===== src/rtl/symb_pll_lock_ctrl.sv =====
// symb_pll_lock_ctrl
//   Sequencer and lock monitor for the symbol clock PLL divider block.
//   On start the requested ref/fbk/vco divide values are captured and driven
//   to the dividers. The dividers are held in reset, released, and given a
//   settle time. Edge counts of clk_ref_in and clk_fbk_in are then compared
//   over back-to-back windows to declare lock. Failed acquisitions are retried
//   until the retry limit is reached, which raises fault.
//
// Build option: SYMB_PLL_AUTO_RELOCK_EN
//   defined   - loss of lock re-enters LOAD with the same divider values
//   undefined - loss of lock returns to IDLE and waits for start
//
// Ports
//   clk, rs_n               system clock, async active-low reset
//   start                   1-cycle pulse, (re)starts acquisition
//   ref_req/fbk_req/vco_req requested divide values (captured on start)
//   win_len, tol            window length in clk cycles (0 -> 1), tolerance
//   clk_ref_in, clk_fbk_in  asynchronous comparator clocks (< clk/2)
//   ref_div/fbk_div/vco_div divide values to the dividers
//   div_rs                  active-high divider reset
//   locked, lock_lost       lock status and 1-cycle loss-of-lock pulse
//   fault                   acquisition gave up
//   state                   current state code
//
// state      | meaning
// IDLE   (0) | dividers held in reset, waiting for start
// LOAD   (1) | divide values applied, div_rs held for RS_CYC cycles
// SETTLE (2) | dividers running, waiting SETTLE_CYC cycles
// MEAS   (3) | measuring windows until LOCK_WINS consecutive good ones
// LOCKED (4) | locked, windows keep running to detect loss of lock
// FAULT  (5) | retries exhausted, held until start
module symb_pll_lock_ctrl #(
  parameter int SETTLE_CYC = 4096,
  parameter int LOCK_WINS  = 4,
  parameter int MAX_RETRY  = 3,
  parameter int RS_CYC     = 8
) (
  input  logic        clk,
  input  logic        rs_n,
  input  logic        start,
  input  logic [15:0] ref_req,
  input  logic [15:0] fbk_req,
  input  logic [15:0] vco_req,
  input  logic [15:0] win_len,
  input  logic [7:0]  tol,
  input  logic        clk_ref_in,
  input  logic        clk_fbk_in,
  output logic [15:0] ref_div,
  output logic [15:0] fbk_div,
  output logic [15:0] vco_div,
  output logic        div_rs,
  output logic        locked,
  output logic        lock_lost,
  output logic        fault,
  output logic [2:0]  state
);

  localparam logic [2:0] S_IDLE   = 3'd0;
  localparam logic [2:0] S_LOAD   = 3'd1;
  localparam logic [2:0] S_SETTLE = 3'd2;
  localparam logic [2:0] S_MEAS   = 3'd3;
  localparam logic [2:0] S_LOCKED = 3'd4;
  localparam logic [2:0] S_FAULT  = 3'd5;

  logic [2:0]  state_nxt;
  logic [15:0] tmr, tmr_nxt;
  logic [7:0]  good_cnt, good_nxt;
  logic [7:0]  retry_cnt, retry_nxt;
  logic        lost_nxt;
  logic        capture;

  // two synchronizer flops plus one history flop for rising-edge detect
  logic [2:0]  ref_sync, fbk_sync;
  logic        ref_edge, fbk_edge;

  logic [15:0] win_cnt;
  logic [15:0] ref_cnt, fbk_cnt;
  logic [15:0] ref_cnt_nx, fbk_cnt_nx;
  logic [15:0] cnt_diff;
  logic [15:0] win_len_eff;
  logic [7:0]  tol_q;
  logic        win_done, win_good;
  logic        meas_now, meas_nxt, win_end;

  assign ref_edge    = ref_sync[1] & ~ref_sync[2];
  assign fbk_edge    = fbk_sync[1] & ~fbk_sync[2];
  assign ref_cnt_nx  = (ref_edge && ref_cnt != 16'hFFFF) ? ref_cnt + 16'd1 : ref_cnt;
  assign fbk_cnt_nx  = (fbk_edge && fbk_cnt != 16'hFFFF) ? fbk_cnt + 16'd1 : fbk_cnt;
  assign cnt_diff    = (ref_cnt_nx >= fbk_cnt_nx) ? ref_cnt_nx - fbk_cnt_nx
                                                  : fbk_cnt_nx - ref_cnt_nx;
  assign win_len_eff = (win_len == 16'd0) ? 16'd1 : win_len;
  assign meas_now    = (state == S_MEAS) || (state == S_LOCKED);
  assign meas_nxt    = (state_nxt == S_MEAS) || (state_nxt == S_LOCKED);
  // win_cnt holds the cycles left in the window, including the current one
  assign win_end     = meas_now && (win_cnt == 16'd1);

  assign div_rs = (state == S_IDLE) || (state == S_LOAD);
  assign locked = (state == S_LOCKED);
  assign fault  = (state == S_FAULT);

  always_comb begin
    state_nxt = state;
    tmr_nxt   = tmr;
    good_nxt  = good_cnt;
    retry_nxt = retry_cnt;
    lost_nxt  = 1'b0;
    capture   = 1'b0;
    if (start) begin
      state_nxt = S_LOAD;
      tmr_nxt   = 16'(RS_CYC - 1);
      good_nxt  = 8'd0;
      retry_nxt = 8'd0;
      capture   = 1'b1;
    end else begin
      case (state)
        S_IDLE, S_FAULT: ;
        S_LOAD: begin
          if (tmr == 16'd0) begin
            state_nxt = S_SETTLE;
            tmr_nxt   = 16'(SETTLE_CYC - 1);
          end else begin
            tmr_nxt = tmr - 16'd1;
          end
        end
        S_SETTLE: begin
          if (tmr == 16'd0) state_nxt = S_MEAS;
          else              tmr_nxt   = tmr - 16'd1;
        end
        S_MEAS: begin
          if (win_done) begin
            if (win_good) begin
              good_nxt = good_cnt + 8'd1;
              if (good_nxt == 8'(LOCK_WINS)) state_nxt = S_LOCKED;
            end else begin
              good_nxt  = 8'd0;
              retry_nxt = retry_cnt + 8'd1;
              if (retry_nxt > 8'(MAX_RETRY)) begin
                state_nxt = S_FAULT;
              end else begin
                state_nxt = S_LOAD;
                tmr_nxt   = 16'(RS_CYC - 1);
              end
            end
          end
        end
        S_LOCKED: begin
          if (win_done && !win_good) begin
            lost_nxt = 1'b1;
            good_nxt = 8'd0;
`ifdef SYMB_PLL_AUTO_RELOCK_EN
            state_nxt = S_LOAD;
            tmr_nxt   = 16'(RS_CYC - 1);
            retry_nxt = 8'd0;
`else
            state_nxt = S_IDLE;
`endif
          end
        end
        default: state_nxt = S_IDLE;
      endcase
    end
  end

  always_ff @(posedge clk or negedge rs_n) begin
    if (!rs_n) begin
      state     <= S_IDLE;
      tmr       <= 16'd0;
      good_cnt  <= 8'd0;
      retry_cnt <= 8'd0;
      lock_lost <= 1'b0;
      ref_div   <= 16'd1;
      fbk_div   <= 16'd1;
      vco_div   <= 16'd1;
      ref_sync  <= 3'b000;
      fbk_sync  <= 3'b000;
      win_cnt   <= 16'd0;
      ref_cnt   <= 16'd0;
      fbk_cnt   <= 16'd0;
      tol_q     <= 8'd0;
      win_done  <= 1'b0;
      win_good  <= 1'b0;
    end else begin
      state     <= state_nxt;
      tmr       <= tmr_nxt;
      good_cnt  <= good_nxt;
      retry_cnt <= retry_nxt;
      lock_lost <= lost_nxt;
      ref_sync  <= {ref_sync[1:0], clk_ref_in};
      fbk_sync  <= {fbk_sync[1:0], clk_fbk_in};
      if (capture) begin
        ref_div <= ref_req;
        fbk_div <= fbk_req;
        vco_div <= vco_req;
      end
      if (!meas_nxt) begin
        // leaving measurement (or start): drop any window in progress
        win_cnt  <= 16'd0;
        ref_cnt  <= 16'd0;
        fbk_cnt  <= 16'd0;
        win_done <= 1'b0;
      end else if (!meas_now || win_end) begin
        // first window, or back-to-back restart; the ending window's verdict
        // includes edges seen in its last cycle
        win_done <= win_end;
        if (win_end) win_good <= (cnt_diff <= {8'd0, tol_q});
        win_cnt  <= win_len_eff;
        ref_cnt  <= 16'd0;
        fbk_cnt  <= 16'd0;
        tol_q    <= tol;
      end else begin
        win_done <= 1'b0;
        win_cnt  <= win_cnt - 16'd1;
        ref_cnt  <= ref_cnt_nx;
        fbk_cnt  <= fbk_cnt_nx;
      end
    end
  end

endmodule


===== config.mk =====
export PLATFORM = asap7
export DESIGN_NAME = symb_pll_lock_ctrl
export DESIGN_NICKNAME = d
export VERILOG_FILES = /design/src/rtl/symb_pll_lock_ctrl.sv
export SDC_FILE = /design/constraint.sdc
export NUM_CORES = 1
export LEC_CHECK = 0
export BUFFER_PORTS_ARGS = -buffer_cell BUFx4_ASAP7_75t_R
export CORE_MARGIN = 2.5
export CORE_UTILIZATION = 50
export CORNER = WC
export DETAILED_ROUTE_END_ITERATION = 12
export GPL_TIMING_DRIVEN = 0
export PLACE_DENSITY = 0.76
export SETUP_SLACK_MARGIN = 50.0
export SYNTH_ARGS = -nofsm -noshare
export SYNTH_HDL_FRONTEND = slang
export SYNTH_SLANG_ARGS = --single-unit
export TNS_END_PERCENT = 100

===== constraint.sdc =====
# times in ps, capacitances in fF
create_clock -name clk -period 920 [get_ports clk]
set_input_delay 92 -clock clk [delete_from_list [all_inputs] [get_ports clk]]
set_output_delay 92 -clock clk [all_outputs]
set_load 1 [all_outputs]

==> results of run 1 <==
cell usage after synthesis, drive strengths merged (6+ instances only):
master / count / area share
OAI22: 9 / 0.0086
AO221: 19 / 0.018
OA21: 60 / 0.040
AND3: 73 / 0.042
OA211: 17 / 0.013
AO22: 9 / 0.0079
DFFASRHQN: 148 / 0.37
NAND3: 6 / 0.0063
AND4: 17 / 0.012
BUF: 52 / 0.029
OAI21: 20 / 0.015
OR2: 26 / 0.015
INV: 113 / 0.033
XNOR2: 35 / 0.037
XOR2: 24 / 0.025
AOI21: 25 / 0.019
OA31: 6 / 0.0086
AO21: 128 / 0.074
OR3: 44 / 0.025
MAJ: 19 / 0.016
AND5: 6 / 0.0046
NAND2: 56 / 0.033
OR5: 14 / 0.011
NOR3: 11 / 0.012
OR4: 29 / 0.020
NOR2: 40 / 0.023
AND2: 110 / 0.064
cells in the final DEF, fill, tap and decap left out, drive strengths merged, types with 29 or more instances in the layout:
master	synthesis	layout
AND2	110	110
AND3	73	73
AO21	128	128
BUF	52	273
DFFASRHQN	148	148
INV	113	121
NAND2	56	56
NOR2	40	40
OA21	60	60
OR3	44	44
OR4	29	29
TIEHI	1	148
XNOR2	35	35
logic make-up (layout without fill, tap and decap cells):
group / count (synthesis) / in the layout / share of synthesized area
flip-flops: 148 / 148 / 0.369
AND/OR/NAND/NOR: 432 / 432 / 0.267
adder cells (fa/ha/maj): 21 / 21 / 0.0191
XOR/XNOR: 59 / 59 / 0.0624
AO/OA/AOI/OAI: 306 / 306 / 0.220
buffers and inverters: 165 / 398 / 0.0616
other: 1 / 148 / 0.000288
state kept, by name (all words and copies together) (netlist names), 3 cells and up:
register and count:
ref_sync 3, ref_cnt 16, fbk_sync 3, tol_q 8, good_cnt 8, fbk_cnt 16, retry_cnt 8, fbk_div 16
vco_div 16, tmr 16, state 3, win_cnt 16, ref_div 16
worst paths after layout:
| kind | start | to | slack (ps) | cells after the start |
|---|---|---|---|---|
| min in group asynchronous | rs_n | fbk_cnt[10] | 22 | 4 |
| max reg2reg | ref_cnt[1] | win_good | -36 | 17 |
| min reg2reg | ref_sync[0] | ref_sync[1] | 67 | 1 |
| max in group asynchronous | rs_n | tmr[14] | 737 | 6 |
| min | tol[1] | tol_q[1] | 11 | 2 |
| max | ref_cnt[1] | win_good | -36 | 17 |
layout make-up:
type	instances	area share
Buffer	52	0.0244
Sequential cell	148	0.298
Tie cell	148	0.0344
Tap cell	126	0.0195
Multi-Input combinational cell	818	0.461
Timing Repair Buffer	201	0.104
Clock buffer	20	0.0205
Inverter	113	0.0265
Clock inverter	12	0.0115
repair_timing:
action,4_1_cts,5_1_grt
endpoints found under the setup margin,6,48
pin swaps,19,17
hold buffers,8,0
setup buffers,44,16
hold endpoints to repair,46,0
gates cloned,1,0
metrics by stage:
step / area (µm²) / TNS, ps / cells
5_1_grt: 188 / -51.6 / 1638
3_5_place_dp: 176 / -123 / 1537
6_report: 188 / -36.1 / 1638
4_1_cts: 187 / -26.7 / 1622
3_3_place_gp: 175 / -116 / 1535
2_1_floorplan: 158 / -55.9 / 1279
report_power, final:
group          switching, W  internal (W)  total (W)
Sequential       0.00000603      0.000109   0.000116
Combinational     0.0000403     0.0000466  0.0000889
Clock             0.0000677     0.0000753   0.000143
Total              0.000114      0.000231   0.000348
routing by layer:
layer	routed length (µm)	part of all wire
M7	0	0
M6	0	0
M5	93	0.026
M4	584	0.16
M3	1700	0.47
M2	1250	0.34
==> impl_metrics.py, run 1 <==
metrics = {
    "run_status": {
        "outcome": "finished with violations",
        "violations": "setup timing",
    },
    "global_routing": {
        "m2_usage": 0.184,
        "first_global_vias": 10800,
        "grt_pass1_wl_um": 5640,
        "busiest_layer": "M2",
        "grtUsageTotal": 0.0857,
        "use_m3": 0.164,
        "grt_max_degree": 56,
        "grt_remaining_overflow": 0,
        "use_m4": 0.0534,
    },
    "worst_setup_path": {
        "cp_cell_sequence": "OR5x1, BUFx3, OR3x1, OR5x1, OA211x2, BUFx6f, XOR2x2, OR5x1, AO21x2, NAND2x2, BUFx6f, OR3x1, AND3x1, OA221x2, AND5x2, OA21x2, OA21x2",
        "critPathSlowestCell": "DFFASRHQNx1",
        "path_class": "reg2reg",
        "cp-start-kind": "flip-flop",
        "cpLargestDelayFamily": "simple AND/OR/NAND/NOR gates",
        "max_stage_delay_ps": 95,
        "cp-end-kind": "flip-flop",
        "cp_data_arrival_time_ps": 1049,
        "crit_path_frequent_cell": "OR5x1",
        "path_buf_inv": 3,
        "required_ps": 1013,
        "critPathMaxFanout": 10,
    },
    "synth": {
        "synthesis.area_um2": 152,
        "yosys_most_used_dff": "DFFASRHQNx1",
        "avgSynthCellArea_um2": 0.134,
        "yosysWarnings": 1,
        "synth_cell_types": 52,
        "synth-seq-cells": 148,
        "seq_area_frac_synth": 0.369,
        "syn-instance-count": 1132,
        "ys_async_sr_fraction": 1.00,
    },
    "cells_and_area": {
        "regArea_um2": 56.1,
        "area_growth_pct": 23.8,
        "fin_util": 0.636,
        "multi_input_comb_area_um2": 86.7,
        "layout-drive-gt1-share": 0.400,
        "diodes": 0,
        "nNetsFinal": 1578,
        "fillCellCount": 1520,
    },
    "sta": {
        "fin_hold_ws_ps": 10.7,
        "setup_viol": 1,
        "finalCritPeriodShare": 1.04,
        "rsz0062_at_grt": "true",
        "period_minus_slack_ps": 956,
        "fin_worst_skew_ps": 9.38,
        "slew_violations": 0,
        "hold_violations": 0,
        "tightest_slew_ps": 131,
        "slew_headroom": 0.590,
        "setup_slack_ps": -36.1,
        "max_freq_ghz": 1.05,
    },
    "power_and_ir_drop": {
        "peakVddDrop_v": 0.00135,
        "pwr_density_cell_nw_per_um2": 1850,
        "power_leakage_nw": 2350,
        "totalPowerFinal_w": 0.000348,
    },
    "placed_design": {
        "pre_cts_slack_ps": -123,
        "gp_congestion": 0.596,
        "hpwlAfterDp_um": 2750,
        "port_buffers": 130,
    },
    "floorplanning": {
        "die_h_um": 22.4,
        "die_w_um": 22.4,
        "num_rows": 63,
        "dieArea_um2": 503,
        "core_area_um2": 296,
        "io_pins": 132,
        "initial_core_util": 0.514,
    },
    "route": {
        "first_pass_iters": 4,
        "vias_per_cell": 7.32,
        "ant_nets": 0,
        "routed_wl_um": 3630,
        "vias": 12000,
        "drt-initial-drc-count": 380,
        "routedWlPerCell_um": 2.22,
        "remaining_drc_errors": 0,
    },
    "clocking": {
        "h-tree-depth": 4,
        "path_clk_slew_ps": 25,
        "cts_tree": "built",
        "cts_buffer_depth": 2,
        "cts_root_buf": "BUFx4",
        "clk_latency_ps": 127,
        "clock_sinks": 148,
        "cts_inserted_buffers": 17,
    },
    "worst_hold_path": {
        "worstHoldPathType": "in2reg",
    },
    "job": {
        "drv_cap": 0,
    },
}
Power figures use the tool's default switching activity.
==> inputs of run 2 (changes only) <==
--- a/config.mk
+++ b/config.mk
@@ -12,7 +12,6 @@
 export DETAILED_ROUTE_END_ITERATION = 12
 export GPL_TIMING_DRIVEN = 0
 export PLACE_DENSITY = 0.76
-export SETUP_SLACK_MARGIN = 50.0
 export SYNTH_ARGS = -nofsm -noshare
 export SYNTH_HDL_FRONTEND = slang
 export SYNTH_SLANG_ARGS = --single-unit
==> impl_metrics.py, run 2 (synthesis results as in run 1) <==
metrics = {
    "run_status": {
        "outcome": "finished with violations",
        "violations": "setup timing",
    },
    "cells_and_area": {
        "diodes": 0,
        "final_cells": 1643,
        "fillCellCount": 1522,
        "nNetsFinal": 1583,
        "layout_common_cells": "DFFASRHQNx1, TIEHIx1, BUFx4",
        "layout-drive-gt1-share": 0.404,
        "area_growth_pct": 24.0,
    },
    "sta": {
        "fin_hold_ws_ps": 10.3,
        "period_minus_slack_ps": 950,
        "rsz0062_at_grt": "true",
        "fin_worst_skew_ps": 9.38,
        "tightest_slew_ps": 173,
        "finalCritPeriodShare": 1.03,
        "setup_viol": 1,
        "slew_violations": 0,
        "max_freq_ghz": 1.05,
        "slew_headroom": 0.459,
        "hold_violations": 0,
        "setup_slack_ps": -30.0,
    },
    "worst_hold_path": {
        "worstHoldPathType": "in2reg",
        "min_path_cells": 2,
    },
    "route": {
        "routed_wl_um": 3670,
        "wirelength_m2_um": 1240,
        "ant_nets": 0,
        "routedWlPerCell_um": 2.23,
        "wl_m3_um": 1710,
        "vias": 12000,
        "first_pass_iters": 4,
        "wl_m4_um": 617,
        "drt-initial-drc-count": 367,
        "vias_per_cell": 7.33,
        "remaining_drc_errors": 0,
    },
    "global_routing": {
        "grt_pass1_wl_um": 5710,
        "grt_max_degree": 56,
        "first_global_vias": 10900,
        "grtUsageTotal": 0.0868,
        "grt_remaining_overflow": 0,
    },
    "placed_design": {
        "gp_congestion": 0.596,
        "port_buffers": 130,
        "hpwlAfterDp_um": 2750,
        "place_inst": 1537,
    },
    "power_and_ir_drop": {
        "pwr_density_cell_nw_per_um2": 1840,
        "total_switching_power_w": 0.000114,
        "power_leakage_nw": 2360,
        "p_sw_frac": 0.328,
        "seqPwrFrac": 0.336,
        "peakVddDrop_v": 0.00132,
        "pwr-share-comb": 0.251,
        "cell_internal_pwr_w": 0.000231,
        "pwr-share-clk": 0.412,
    },
    "worst_setup_path": {
        "reg2reg_from": "fbk_cnt[12]",
        "cp-start-kind": "flip-flop",
        "max_stage_delay_ps": 105,
        "path_class": "reg2reg",
        "r2r_cells": 20,
        "cp-end-kind": "flip-flop",
        "cp_data_arrival_time_ps": 1043,
        "path_buf_inv": 5,
        "r2r_end": "win_good",
        "rrSetupSlack_ps": -30,
        "required_ps": 1013,
        "setup.worst_path.end": "win_good",
        "critPathMaxFanout": 6,
        "critPathSlowestCell": "DFFASRHQNx1",
        "cpLargestDelayFamily": "simple AND/OR/NAND/NOR gates",
        "worstSetupPathDepth": 20,
        "cp_cell_sequence": "OR4x1, BUFx6f, OR3x1, OA211x2, BUFx3, OR3x1, INVx2, FAx1, OA21x2, OA21x2, NOR3x1, OR3x1, BUFx6f, BUFx2, AND3x2, OR3x1, OA211x2, AND5x2, OA21x2, OA21x2",
        "crit_start": "fbk_cnt[12]",
    },
    "clocking": {
        "cts_buffer_depth": 2,
        "cts_tree": "built",
        "clock_sinks": 148,
        "cts_inserted_buffers": 17,
        "path_clk_slew_ps": 26,
        "clk_latency_ps": 128,
        "h-tree-depth": 4,
        "cts_root_buf": "BUFx4",
    },
    "floorplanning": {
        "io_pins": 132,
        "die_h_um": 22.4,
        "die_w_um": 22.4,
        "initial_core_util": 0.514,
        "core_area_um2": 296,
        "num_rows": 63,
        "dieArea_um2": 503,
    },
    "job": {
        "drv_cap": 0,
    },
}
[run 2: power groups by stage]
stage / clock [W] / sequential [W] / combinational, W
floorplan: 0 / 0.000118 / 0.0000593
global placement: 0 / 0.000119 / 0.0000834
detailed placement: 0 / 0.000119 / 0.0000850
CTS: 0.000144 / 0.000117 / 0.0000870
global route: 0.000149 / 0.000117 / 0.0000916
finish: 0.000143 / 0.000117 / 0.0000871
[run 2: per-layer routing]
metal  vias up  track usage
M2        6582        0.186
M5           2       0.0196
M6           0            0
M4          87       0.0540
M3         834        0.166
M7           -            0
M1        4541            -
[run 2: through the flow]
step / utilization / setup WS, ps / cell area [µm²] / setup TNS (ps) / power [W]
floorplan: - / -55.9 / 158 / -55.9 / 0.000177
global placement: 0.593 / -116 / 175 / -116 / 0.000202
global route: 0.637 / -45.8 / 188 / -50.5 / 0.000358
finish: 0.637 / -30.0 / 188 / -30.0 / 0.000347
CTS: 0.635 / -15.9 / 188 / -15.9 / 0.000348
detailed placement: 0.596 / -123 / 176 / -123 / 0.000204
[run 2: repair_timing]
item / in CTS / in global routing
pin swaps: 38 / 14
hold buffers: 8 / 0
gates cloned: 2 / 0
endpoints found under the setup margin: 1 / 2
hold endpoints to repair: 46 / 0
setup buffers: 59 / 8
[run 2: worst min-delay path by stage]
| stage | from | slack (ps) | to |
|---|---|---|---|
| 6_report | tol[1] | 10 | tol_q[1] |
| 5_1_grt | tol[2] | 2 | tol_q[2] |
| 4_1_cts | tol[1] | 4 | tol_q[1] |
| 3_5_place_dp | ref_sync[0] | 68 | ref_sync[1] |
| 3_3_place_gp | ref_sync[0] | 68 | ref_sync[1] |
| 2_1_floorplan | rs_n | 49 | fbk_div[0] |
[run 2: worst reg2reg max path, delay by kind of cell, from the launching register on]
| family | cells | stage delay (ps) |
|---|---|---|
| AOI/OAI and AO/OA | 6 | 246 |
| adders and majority gates | 1 | 34 |
| buffers and inverters | 5 | 155 |
| DFF | 1 | 105 |
| and+or+nand+nor | 8 | 376 |
[run 2: area by class of cell]
type	count	area [µm²]	area share
inverters	113	4.99	0.0265
clock inverters	12	2.16	0.0115
flip-flops and latches	148	56.1	0.298
repair buffers	209	20.1	0.107
plain buffers	49	4.30	0.0228
well taps	126	3.67	0.0195
multi-input cells	818	86.7	0.460
clock buffers	20	3.85	0.0204
tie cells	148	6.47	0.0344
